<file path="config.mk">
export PLATFORM = asap7
export DESIGN_NAME = trg_veto_release_ctl
export DESIGN_NICKNAME = d
export VERILOG_FILES = /design/src/rtl/trg_veto_release_ctl.sv
export SDC_FILE = /design/constraint.sdc
export NUM_CORES = 1
export LEC_CHECK = 0
export CORE_UTILIZATION = 30
export CORNER = WC
export CTS_CLUSTER_SIZE = 30
export DETAILED_ROUTE_END_ITERATION = 16
export DONT_BUFFER_PORTS = 1
export PLACE_DENSITY = 0.45
export SYNTH_ARGS = -nofsm -noshare
export SYNTH_HDL_FRONTEND = slang
export SYNTH_SLANG_ARGS = --single-unit
</file>
<file path="constraint.sdc">
# times in ps, capacitances in fF
create_clock -name CLK_42MHZ -period 770 [get_ports CLK_42MHZ]
set_input_delay 38.5 -clock CLK_42MHZ [delete_from_list [all_inputs] [get_ports CLK_42MHZ]]
set_output_delay 38.5 -clock CLK_42MHZ [all_outputs]
set_load 5 [all_outputs]
</file>
<file path="src/rtl/trg_veto_release_ctl.sv">
// Trigger veto release sequencer: waits for masked SCROD DONEs after each veto edge, then pulses TRG_VETO_RESET.
// Latency: veto edge to release pulse is HOLDOFF_CYCLES+2 minimum, HOLDOFF_CYCLES+TIMEOUT_CYCLES+1 maximum.
// Backpressure: a held-high veto parks the FSM in WAIT_CLEAR; TRG_FLOW_CTL_EN low aborts to IDLE without a pulse.
module trg_veto_release_ctl #(
  parameter int HOLDOFF_CYCLES = 8,
  parameter int TIMEOUT_CYCLES = 4200000
) (
  input  logic        CLK_42MHZ,
  input  logic        RESET,
  input  logic        TRG_NEEDS_VETO,
  input  logic        TRG_FLOW_CTL_EN,
  input  logic [11:0] TRG_MASK,
  input  logic [11:0] DONE,
  input  logic        CNT_CLR,
  output logic        TRG_VETO_RESET,
  output logic [11:0] PENDING,
  output logic [11:0] TIMEOUT_MASK,
  output logic [31:0] EVENT_COUNT,
  output logic [15:0] TIMEOUT_COUNT,
  output logic        BUSY,
  output logic [2:0]  STATE
);

  // One timer serves both the holdoff and the collect window, so size it for the larger.
  localparam int TMAX = (TIMEOUT_CYCLES > HOLDOFF_CYCLES) ? TIMEOUT_CYCLES : HOLDOFF_CYCLES;
  localparam int TW   = $clog2(TMAX + 1);

  typedef enum logic [2:0] {
    S_IDLE       = 3'd0,
    S_HOLDOFF    = 3'd1,
    S_COLLECT    = 3'd2,
    S_RELEASE    = 3'd3,
    S_WAIT_CLEAR = 3'd4
  } state_t;

  state_t          state;
  state_t          state_nxt;
  logic            veto_d;
  logic            veto_rise;
  logic [TW-1:0]   timer;
  logic [TW-1:0]   timer_nxt;
  logic [11:0]     pending_nxt;
  logic [11:0]     tmask_nxt;
  logic [11:0]     collect_next;
  logic            to_inc;
  logic            ev_inc;

  assign veto_rise = TRG_NEEDS_VETO & ~veto_d;
  assign STATE     = state;
  assign BUSY      = (state != S_IDLE);

  // Next-state, timer and pending-mask decode; flow-control disable overrides every state.
  always_comb begin
    state_nxt    = state;
    timer_nxt    = timer;
    pending_nxt  = PENDING;
    tmask_nxt    = TIMEOUT_MASK;
    to_inc       = 1'b0;
    ev_inc       = 1'b0;
    collect_next = PENDING & ~DONE;
    if (!TRG_FLOW_CTL_EN) begin
      state_nxt   = S_IDLE;
      pending_nxt = '0;
    end else begin
      case (state)
        S_IDLE: begin
          if (veto_rise) begin
            pending_nxt = TRG_MASK & ~DONE;
            timer_nxt   = TW'(HOLDOFF_CYCLES);
            state_nxt   = S_HOLDOFF;
          end
        end
        S_HOLDOFF: begin
          pending_nxt = collect_next;
          if (timer == TW'(1)) begin
            timer_nxt = TW'(TIMEOUT_CYCLES);
            state_nxt = S_COLLECT;
          end else begin
            timer_nxt = timer - 1'b1;
          end
        end
        S_COLLECT: begin
          // A final DONE on the expiry cycle wins over the timeout.
          if (collect_next == '0) begin
            pending_nxt = '0;
            tmask_nxt   = '0;
            state_nxt   = S_RELEASE;
          end else if (timer == TW'(1)) begin
            tmask_nxt   = collect_next;
            to_inc      = 1'b1;
            state_nxt   = S_RELEASE;
          end else begin
            timer_nxt   = timer - 1'b1;
            pending_nxt = collect_next;
          end
        end
        S_RELEASE: begin
          ev_inc      = 1'b1;
          pending_nxt = '0;
          state_nxt   = S_WAIT_CLEAR;
        end
        S_WAIT_CLEAR: begin
          if (!TRG_NEEDS_VETO) state_nxt = S_IDLE;
        end
        default: begin
          state_nxt   = S_IDLE;
          pending_nxt = '0;
        end
      endcase
    end
  end

  // State, timer, diagnostics and counters; CNT_CLR beats a same-cycle increment.
  always_ff @(posedge CLK_42MHZ) begin
    if (RESET) begin
      state          <= S_IDLE;
      veto_d         <= 1'b0;
      timer          <= '0;
      PENDING        <= '0;
      TIMEOUT_MASK   <= '0;
      TRG_VETO_RESET <= 1'b0;
      EVENT_COUNT    <= '0;
      TIMEOUT_COUNT  <= '0;
    end else begin
      state          <= state_nxt;
      veto_d         <= TRG_NEEDS_VETO;
      timer          <= timer_nxt;
      PENDING        <= pending_nxt;
      TIMEOUT_MASK   <= tmask_nxt;
      TRG_VETO_RESET <= (state_nxt == S_RELEASE);
      if (CNT_CLR)
        EVENT_COUNT <= '0;
      else if (ev_inc)
        EVENT_COUNT <= EVENT_COUNT + 32'd1;
      if (CNT_CLR)
        TIMEOUT_COUNT <= '0;
      else if (to_inc && (TIMEOUT_COUNT != 16'hFFFF))
        TIMEOUT_COUNT <= TIMEOUT_COUNT + 16'd1;
    end
  end

endmodule

</file>
[After elaboration in Yosys (flattened, before gate mapping)]
Index checks and enable logic that the tools add are counted.
Word-level totals
  flip-flop bits (word level): 100
  input bits: 29
  output and inout port bits: 77
  word-level logic and storage cells: 64
Cells by class
  add/sub/neg operators: 3
  eq/ne operators: 11
  mux-type cells: 24
  bitwise gates (word level): 7
  reduce and logical (&&, ||, !) cells: 11
Operators by type and width (count)
  $mux 23: 4
  $pmux 23 s3: 1
  $mux 12: 5
  $pmux 12 s4: 1
  $add 32x1->32 const B: 1
  $and 12x12->12: 2
  $eq 23x1->1 const B: 1
  $sub 23x1->23 const B: 1
  $mux 3: 6
  $add 16x1->16 const B: 1
  $ne 16x16->1 const B: 1
  $pmux 3 s5: 1
  $logic_not 12->1: 1
  $not 12->12: 1
  $eq 3x2->1 const B: 3
  $mux 1: 6
  $ne 2x2->1 const B: 3
  $reduce_and 3->1: 2
  $reduce_bool 3->1: 2
  $reduce_and 5->1: 1
  $reduce_or 2->1: 2
  $eq 3x1->1 const B: 1
  $eq 3x3->1 const B: 1
  $logic_not 3->1: 1
  other kinds (5): 7

[Longest topological paths before layout]
Gate-level depths: netlist of the first run.
  depth in word-level cells: 7
  mapped depth: 9
  gate-level depth less buffers: 6

[Worst setup path before layout of the first run]
OpenSTA, ideal clock, no wires.
  path kind: reg2reg
  from: reg EVENT_COUNT[1]
  to: reg EVENT_COUNT[29]
  library setup time: 27.6 ps
  arrival time: 481.0 ps
  required time: 742.4 ps
  setup slack: 261.4 ps
  stages on the path, launching flop included: 9
  buffers on the path: 2
  clock period less this slack: 508.6 ps
  path through: DFFHQNx1 > OR2x2 > OR5x1 > BUFx3 > OR5x1 > BUFx6f > OR4x1 > XNOR2x1 > AND2x4
On the way
  word-level cells in the longest chain between the ends: 1
Ends and longest elaborated chain
  from (decl): RTL line 18  | output logic [31:0] EVENT_COUNT,
  from (signal assigned): RTL line 134  | EVENT_COUNT <= EVENT_COUNT + 32'd1;
  $add 32x1->32: RTL line 134
Every way passes these cells.
A chain may end at the register's enable or synchronous reset.

[Final worst setup path of the first run]
  from: reg state[2] (netlist: STATE[2])
  to: reg TIMEOUT_MASK[4]
On the way
  word-level cells in the longest chain between the ends: 2
Ends and longest elaborated chain
  from (decl): RTL line 36  | state_t state;
  from (signal assigned): RTL line 125  | state <= state_nxt;
  $eq 3x2->1: RTL line 65  | case (state)
  $reduce_and 3->1 (no source line)
  to (signal assigned): RTL line 129  | TIMEOUT_MASK <= tmask_nxt;
  to (decl): RTL line 17  | output logic [11:0] TIMEOUT_MASK,
Every way passes these cells.

==> impl_metrics.ini, run 1 <==
[job]
cap_viol_max_count = 0

[worst_setup_path]
cp.arrival_ps = 693
path_class = flop to flop
crit_path_top_delay_cell = DFFHQNx1
crit_fanout = 14
crit_family = simple AND/OR/NAND/NOR gates
critPathBufInv = 2
crit_top_cell = OR3x1
critPathLaunchType = flop
end_kind = flop
worstPathCellList = INVx1 -> OR3x1 -> AOI211x1 -> OR3x1 -> NAND2x1 -> BUFx2
critPathMaxStageDelay_ps = 130
critical_path_required_ps = 851

[yosys]
syn_area_sq_um = 78.50
synth.avg_cell_area_sq_um = 0.1208
synthFlopType = DFFHQNx1
synth_cell_types = 33
seq_area_frac_synth = 0.3715
synthArstFlopShare = 0
synthesis.instances = 650
ys_warn_count = 1
ys_seq_elements = 100
syn_nets = 679

[drt]
vias = 5681
routed_wl_um = 1746
post_drt_via_cell_ratio = 6.953
route.m3.wl_um = 810
m2_length_um = 715
wire_per_inst_um = 2.137
ant_nets = 0
m4_length_um = 164
drc = 0
drt-initial-drc-count = 96
dr.pass1.iters = 4

[finish]
fillCellCount = 1255
multi_input_area_sq_um = 41.31
final_common_cell = INVx1
regArea_sq_um = 29.16
most-common-layout-cells = INVx1 (102), DFFHQNx1 (100), BUFx2 (78)
areaGrowthSynthToFinish_pct = 11.48
antenna_cells = 0
layout.nets = 723
layout-drive-gt1-share = 0.3019

[global_route]
grt_max_degree = 48
grt_usage = 0.06438
grt_pass1_wl_um = 2706
grt-ovfl-total = 0
grt_pass1_vias = 5405

[floorplanning]
dieArea_sq_um = 330.3
fp-row-count = 59
initial_core_util = 0.3052
core_area_sq_um = 257.2
ios = 106
die_h_um = 18.18
die_x_um = 18.18

[power]
power.density_nw_per_um2 = 3036
p_leak_uw = 1.143
pwr-share-comb = 0.144
switching_share = 0.2647
power.switching_uw = 70.32
max-vdd-ir-drop_v = 0.0009698
power_uw = 265.6
sequentialPowerShare = 0.476
p_int_uw = 194.2
p_clk_frac = 0.380

[timing]
min_period_ps = 611.3
fin_worst_skew_ps = 9.881
finalSetupTns_ps = 0
period_share = 0.7939
final_max_slew_viol_count = 0
setup_violations = 0
fmax_mhz = 1636
relSlewSlack = 0.1884
rsz0062_at_grt = false
hold_viol_final = 0
worst_pin_slew_ps = 259.7

[clock_network]
clk_pin_slew_worst_paths_ps = 48
cts_num_sinks = 100
clock_latency_ps = 103
cts_buffers = 9
cts_tree = done
cts_buffer_depth = 2
postCtsSetupBuffers = 0
clockRootBuffer = BUFx4
htreeDepth = 3

[min_path]
hold_path.class = input port to flop

[placement]
place_hpwl_um = 1233
io_buffers = 0
gp_congestion = 0.5302

[outcome]
status = completed
final timing paths:
path	from	cells past startpoint	to	slack, ps
max	STATE[2]	6	TIMEOUT_MASK[4]	159
min reg2reg	TIMEOUT_COUNT[7]	2	TIMEOUT_COUNT[8]	100
max reg2reg	STATE[2]	6	TIMEOUT_MASK[4]	159
min	DONE[9]	4	PENDING[9]	8
metal layers:
| layer | vias up | share of wire | track usage |
|---|---|---|---|
| M2 | 3060 | 0.41 | 0.1454 |
| M4 | 66 | 0.094 | 0.02583 |
| M3 | 293 | 0.46 | 0.1258 |
| M5 | 0 | 0.032 | 0.01817 |
| M6 | 0 | 0 | 0 |
| M1 | 2262 | - | - |
| M7 | - | 0 | 0 |
sequential cells by signal (all words and copies together) (netlist names):
| signal | flops |
|---|---|
| STATE | 3 |
| TIMEOUT_MASK | 12 |
| TIMEOUT_COUNT | 16 |
| timer | 23 |
| PENDING | 12 |
| veto_d | 1 |
| TRG_VETO_RESET | 1 |
| EVENT_COUNT | 32 |
tightest hold or removal path, stage by stage:
cell    delay [ps]
BUFx2           23
INVx1           14
AND4x1          25
OA21x2          35
cell families (layout without fill, tap and decap cells):
logic type,Yosys count,after routing,share of synthesized area
xor gates and xnor gates,26,26,0.05386
buffers and inverters,148,197,0.1023
AOI/OAI and AO/OA,117,117,0.1664
DFF,100,100,0.3715
and+or+nand+nor,259,259,0.3059
Yosys cell counts, types with 3 or more instances:
master / number / area [sq um]
INVx1: 102 / 4.461
DFFHQNx1: 100 / 29.16
AND3x1: 55 / 4.811
OR3x1: 45 / 3.937
NAND2x1: 44 / 3.849
BUFx2: 37 / 2.697
AND2x2: 34 / 2.974
AO21x1: 31 / 2.712
OR4x1: 27 / 2.756
OA21x2: 24 / 2.449
XNOR2x2: 20 / 3.208
OAI21x1: 18 / 2.100
AND4x1: 15 / 1.531
AOI21x1: 15 / 1.750
OA211x2: 15 / 1.750
OR2x2: 13 / 1.137
NOR2x1: 9 / 0.7873
OR5x1: 8 / 0.9331
BUFx3: 6 / 0.5249
OA22x2: 5 / 0.7290
XNOR2x1: 4 / 0.6998
AND5x1: 3 / 0.3499
AO32x1: 3 / 0.3499
NAND3x1: 3 / 0.4811
repair_timing:
action                                  4_1_cts  5_1_grt
endpoints found under the hold margin        34        0
hold buffers                                 77        0
endpoints found under the setup margin        0        0
resized for setup                             0        0
power by group through the flow:
stage          Sequential (uW)  Combinational (uW)  Clock [uW]
2_1_floorplan              131                33.5           0
3_3_place_gp               132                34.0           0
3_5_place_dp               132                34.2           0
4_1_cts                    126                38.3         103
5_1_grt                    127                40.4         107
6_report                   126                38.3         101
area by class of cell:
type / instances / share of cell area
Multi-Input combinational cell: 402 / 0.4720
Sequential cell: 100 / 0.3332
Timing Repair Buffer: 78 / 0.06498
Inverter: 103 / 0.05165
Tap cell: 118 / 0.03932
Clock buffer: 13 / 0.02782
Clock inverter: 3 / 0.01100
per-stage QoR:
step	hold WS, ps	worst slack, ps	utilization	std cells	instance area [sq um]
finish	7.633	158.7	0.3402	817	87.51
CTS	1.634	157.8	0.3402	817	87.51
global placement	32.78	201.0	0.3052	724	78.50
detailed placement	33.04	190.7	0.3052	724	78.50
floorplan	32.29	261.4	-	650	78.50
global route	0.1809	122.8	0.3402	817	87.51
No activity file was read; power rests on OpenSTA's default activity.
==> inputs of run 2 (changes only) <==
- clock period: 770 -> 630 ps (I/O delays scaled with it)
==> impl_metrics.ini, run 2 (synthesis gave the netlist of run 1 again) <==
[drt]
m2_length_um = 755
routed_wl_um = 1778
ant_nets = 0
wire_per_inst_um = 2.147
m4_length_um = 138
drc = 0
dr.pass1.iters = 3
drt-initial-drc-count = 142
vias = 5780
route.m3.wl_um = 828
post_drt_via_cell_ratio = 6.981

[placement]
place_hpwl_um = 1261
placed_cells = 734
io_buffers = 0
gp_congestion = 0.5315
dpl_cell_area_sq_um = 79.23

[finish]
post-route-util = 0.3384
largest_register_ffs = 32
antenna_cells = 0
regArea_sq_um = 29.16
areaGrowthSynthToFinish_pct = 10.88
layout.nets = 735
layout-drive-gt1-share = 0.3127
stdcell_count = 828
most-common-layout-cells = INVx1 (102), DFFHQNx1 (100), BUFx2 (92)
final_common_cell = INVx1
final_cell_area_sq_um = 87.04
multi_input_area_sq_um = 41.31
top_regs = EVENT_COUNT (32), timer (23), TIMEOUT_COUNT (16)
top_register = EVENT_COUNT
fillCellCount = 1265

[global_route]
grt-ovfl-total = 0
grt_max_degree = 48
grt_usage = 0.06522
grt_pass1_wl_um = 2752
grt_pass1_vias = 5525

[timing]
setup_violations = 0
finalSetupTns_ps = 0
rsz0062_at_grt = false
period_share = 0.9082
whs_ps = 9.034
min_period_ps = 572.2
relSlewSlack = 0.2087
hold_viol_final = 0
fmax_mhz = 1748
worst_pin_slew_ps = 253.2
final_max_slew_viol_count = 0
fin_worst_skew_ps = 8.951

[clock_network]
cts_tree = done
clock_latency_ps = 100
cts-resized-gates = 0
cts_buffers = 9
clockRootBuffer = BUFx4
cts_buffer_depth = 2
clk_pin_slew_worst_paths_ps = 49
cts_num_sinks = 100
htreeDepth = 3

[floorplanning]
die_h_um = 18.18
initial_core_util = 0.3052
dieArea_sq_um = 330.3
fp-row-count = 59
die_x_um = 18.18
ios = 106
core_area_sq_um = 257.2

[worst_setup_path]
crit_fanout = 12
critical_path_required_ps = 708
end_kind = flop
cp.arrival_ps = 651
critPathLaunchType = flop
path_class = flop to flop

[power]
power.switching_uw = 81.19
p_int_uw = 209.8
sequentialPowerShare = 0.528
max-vdd-ir-drop_v = 0.001222
p_clk_frac = 0.309
p_leak_uw = 1.139
switching_share = 0.2779
power.density_nw_per_um2 = 3356
pwr-share-comb = 0.163

[outcome]
status = completed

[min_path]
hold_path.class = input port to flop

[job]
cap_viol_max_count = 0
==> run 2: cell count changes in the layout (fill, tap and decap cells not counted) <==
cell / before / now
CKINVDCx8: 1 / 0
BUFx24: 3 / 1
BUFx2: 78 / 92
CKINVDCx6p67: 0 / 1
INVx5: 0 / 2
BUFx10: 1 / 0
CKINVDCx5p33: 2 / 0
==> run 2: layout make-up <==
class,count,area share
multi-input combinational,402,0.4745
sequential,100,0.3350
timing repair buffer,90,0.07538
inverter,103,0.05193
tap,118,0.03953
clock buffer,12,0.01725
clock inverter,3,0.006365
==> run 2: layer usage <==
metal / up-vias / share of wire / GRT usage
M7: - / 0 / 0
M6: 0 / 0 / 0
M5: 0 / 0.031 / 0.01520
M4: 61 / 0.078 / 0.02212
M3: 274 / 0.47 / 0.1282
M2: 3161 / 0.42 / 0.1529
M1: 2284 / - / -
==> run 2: repair_timing <==
action                    CTS  global route
setup buffers               0             0
hold endpoints to repair   35             0
hold buffers               79             0
==> run 2: power by group through the flow <==
stage | Combinational [uW] | Clock, uW | Sequential [uW]
after floorplan | 40.7 | 0 | 160
after global placement | 42.2 | 0 | 161
after detailed placement | 42.6 | 0 | 161
after CTS | 47.9 | 92.6 | 154
after global routing | 50.3 | 97.0 | 154
final | 47.6 | 90.4 | 154
==> run 2: critical path, stage by stage, from the launching register on <==
cell and delay (ps):
DFFHQNx1 113, AND4x1 93, AND3x1 65, NAND3x1 61, AO211x2 74, OR4x1 65
BUFx2 33, NAND2x1 15, BUFx2 28
==> run 2: path summary, 6_finish.rpt <==
| path | endpoint | cells after the start | slack [ps] | startpoint |
|---|---|---|---|---|
| worst max-delay path | TIMEOUT_MASK[1] | 8 | 58 | timer[17] |
| worst min-delay path | TIMEOUT_MASK[3] | 5 | 9 | DONE[3] |
| worst min register to register | timer[8] | 2 | 103 | timer[8] |
| worst max register to register | TIMEOUT_MASK[1] | 8 | 58 | timer[17] |
==> run 2: stage by stage <==
step           power [uW]  setup slack, ps
6_report            292.1            57.82
5_1_grt             301.8            37.50
4_1_cts             294.6            60.48
3_5_place_dp        203.4            71.76
3_3_place_gp        202.9            81.37
2_1_floorplan       201.2            121.4
==> inputs of run 3 (changes only) <==
- PLACE_DENSITY: 0.45 -> 0.47
==> impl_metrics.ini, run 3 (synthesis gave the netlist of run 1 again) <==
[clock_network]
htreeDepth = 3
cts_buffer_depth = 2
cts_buffers = 9
clock_latency_ps = 102
clk_pin_slew_worst_paths_ps = 52
clockRootBuffer = BUFx4
cts-resized-gates = 0
cts_num_sinks = 100
cts_tree = done

[drt]
ant_nets = 0
drt-initial-drc-count = 119
routed_wl_um = 1788
vias = 5765
m2_length_um = 726
post_drt_via_cell_ratio = 6.971
wire_per_inst_um = 2.162
m4_length_um = 152
dr.max_layer_used = M5
route.m3.wl_um = 865
dr.pass1.iters = 3
drc = 0

[placement]
gp_congestion = 0.5363
io_buffers = 0
place_hpwl_um = 1277

[worst_setup_path]
rr_startpoint = STATE[0]
end_kind = flop
r2r_cells = 8
cp.arrival_ps = 652
path_class = flop to flop
critPathLaunchType = flop
regToRegSetupSlack_ps = 58
timing.rr.end = TIMEOUT_MASK[2]
crit_fanout = 14
critical_path_required_ps = 710

[floorplanning]
dieArea_sq_um = 330.3
fp-row-count = 59
initial_core_util = 0.3052
ios = 106
core_area_sq_um = 257.2
die_h_um = 18.18
die_x_um = 18.18

[finish]
layout.nets = 733
top_register = EVENT_COUNT
areaGrowthSynthToFinish_pct = 11.65
final_common_cell = INVx1
antenna_cells = 0
most-common-layout-cells = INVx1 (102), DFFHQNx1 (100), BUFx2 (88)
largest_register_ffs = 32
multi_input_area_sq_um = 41.31
layout-drive-gt1-share = 0.3117
regArea_sq_um = 29.16
fillCellCount = 1270
top_regs = EVENT_COUNT (32), timer (23), TIMEOUT_COUNT (16)

[timing]
min_period_ps = 572.1
worst_pin_slew_ps = 254.4
rsz0062_at_grt = false
period_share = 0.9082
setup_violations = 0
relSlewSlack = 0.2049
fmax_mhz = 1748
finalSetupTns_ps = 0
fin_worst_skew_ps = 9.920
hold_viol_final = 0
final_max_slew_viol_count = 0

[power]
max-vdd-ir-drop_v = 0.001796
p_leak_uw = 1.151
power_uw = 312.5
power.density_nw_per_um2 = 3566

[global_route]
grt_pass1_wl_um = 2785
grt_usage = 0.06598
grt_pass1_vias = 5481
grt-ovfl-total = 0
grt_max_degree = 48

[outcome]
status = completed

[min_path]
hold_path.class = input port to flop
hold_end = TIMEOUT_MASK[6]
hp-start = DONE[6]
hold_path_depth = 5

[job]
cap_viol_max_count = 0
## run 3: where the power goes
part | switching (uW) | total [uW] | internal [uW]
logic | 25.8 | 47.6 | 20.9
clock network | 59.2 | 110 | 51.1
registers | 3.41 | 155 | 151
## run 3: metrics by stage
stage | instance area, sq um | std cells | setup WS [ps] | utilization | hold WS (ps)
5_1_grt | 87.64 | 827 | 33.77 | 0.3407 | 1.472
2_1_floorplan | 78.50 | 650 | 121.4 | - | 25.29
4_1_cts | 87.64 | 827 | 60.10 | 0.3407 | 3.344
6_report | 87.64 | 827 | 57.85 | 0.3407 | 9.184
3_3_place_gp | 79.08 | 732 | 86.76 | 0.3075 | 25.82
3_5_place_dp | 79.08 | 732 | 85.68 | 0.3075 | 25.77
## run 3: worst max-delay path by stage
stage	start	end	slack (ps)	cells past startpoint
6_report	STATE[0]	TIMEOUT_MASK[2]	58	8
5_1_grt	STATE[0]	TIMEOUT_MASK[4]	34	8
4_1_cts	STATE[0]	TIMEOUT_MASK[2]	60	8
3_5_place_dp	timer[6]	timer[18]	86	6
3_3_place_gp	STATE[2]	TIMEOUT_COUNT[9]	87	6
2_1_floorplan	EVENT_COUNT[1]	EVENT_COUNT[29]	121	8
## run 3: final cells by class
class                      count  area share
clock buffer                  11     0.02046
inverter                     103     0.05157
multi-input combinational    402      0.4713
tap                          118     0.03926
sequential                   100      0.3327
timing repair buffer          88     0.07320
clock inverter                 5     0.01148
## run 3: worst max-delay path, cell delays in order (launching register included)
cell and delay (ps):
DFFHQNx1 125, INVx1 32, BUFx2 59, OR3x1 112, AO211x2 79, OR4x1 64
BUFx2 33, NAND2x1 14, BUFx2 28
## run 3: layer usage
| metal | up-vias | GRT usage |
|---|---|---|
| M1 | 2281 | - |
| M2 | 3163 | 0.1474 |
| M3 | 263 | 0.1333 |
| M4 | 58 | 0.02894 |
| M5 | 0 | 0.01199 |
| M6 | 0 | 0 |
| M7 | - | 0 |
## run 3: repair_timing
item,CTS,global route
setup endpoints to repair,0,0
hold endpoints to repair,37,0
hold buffers,79,0
setup buffers,0,0
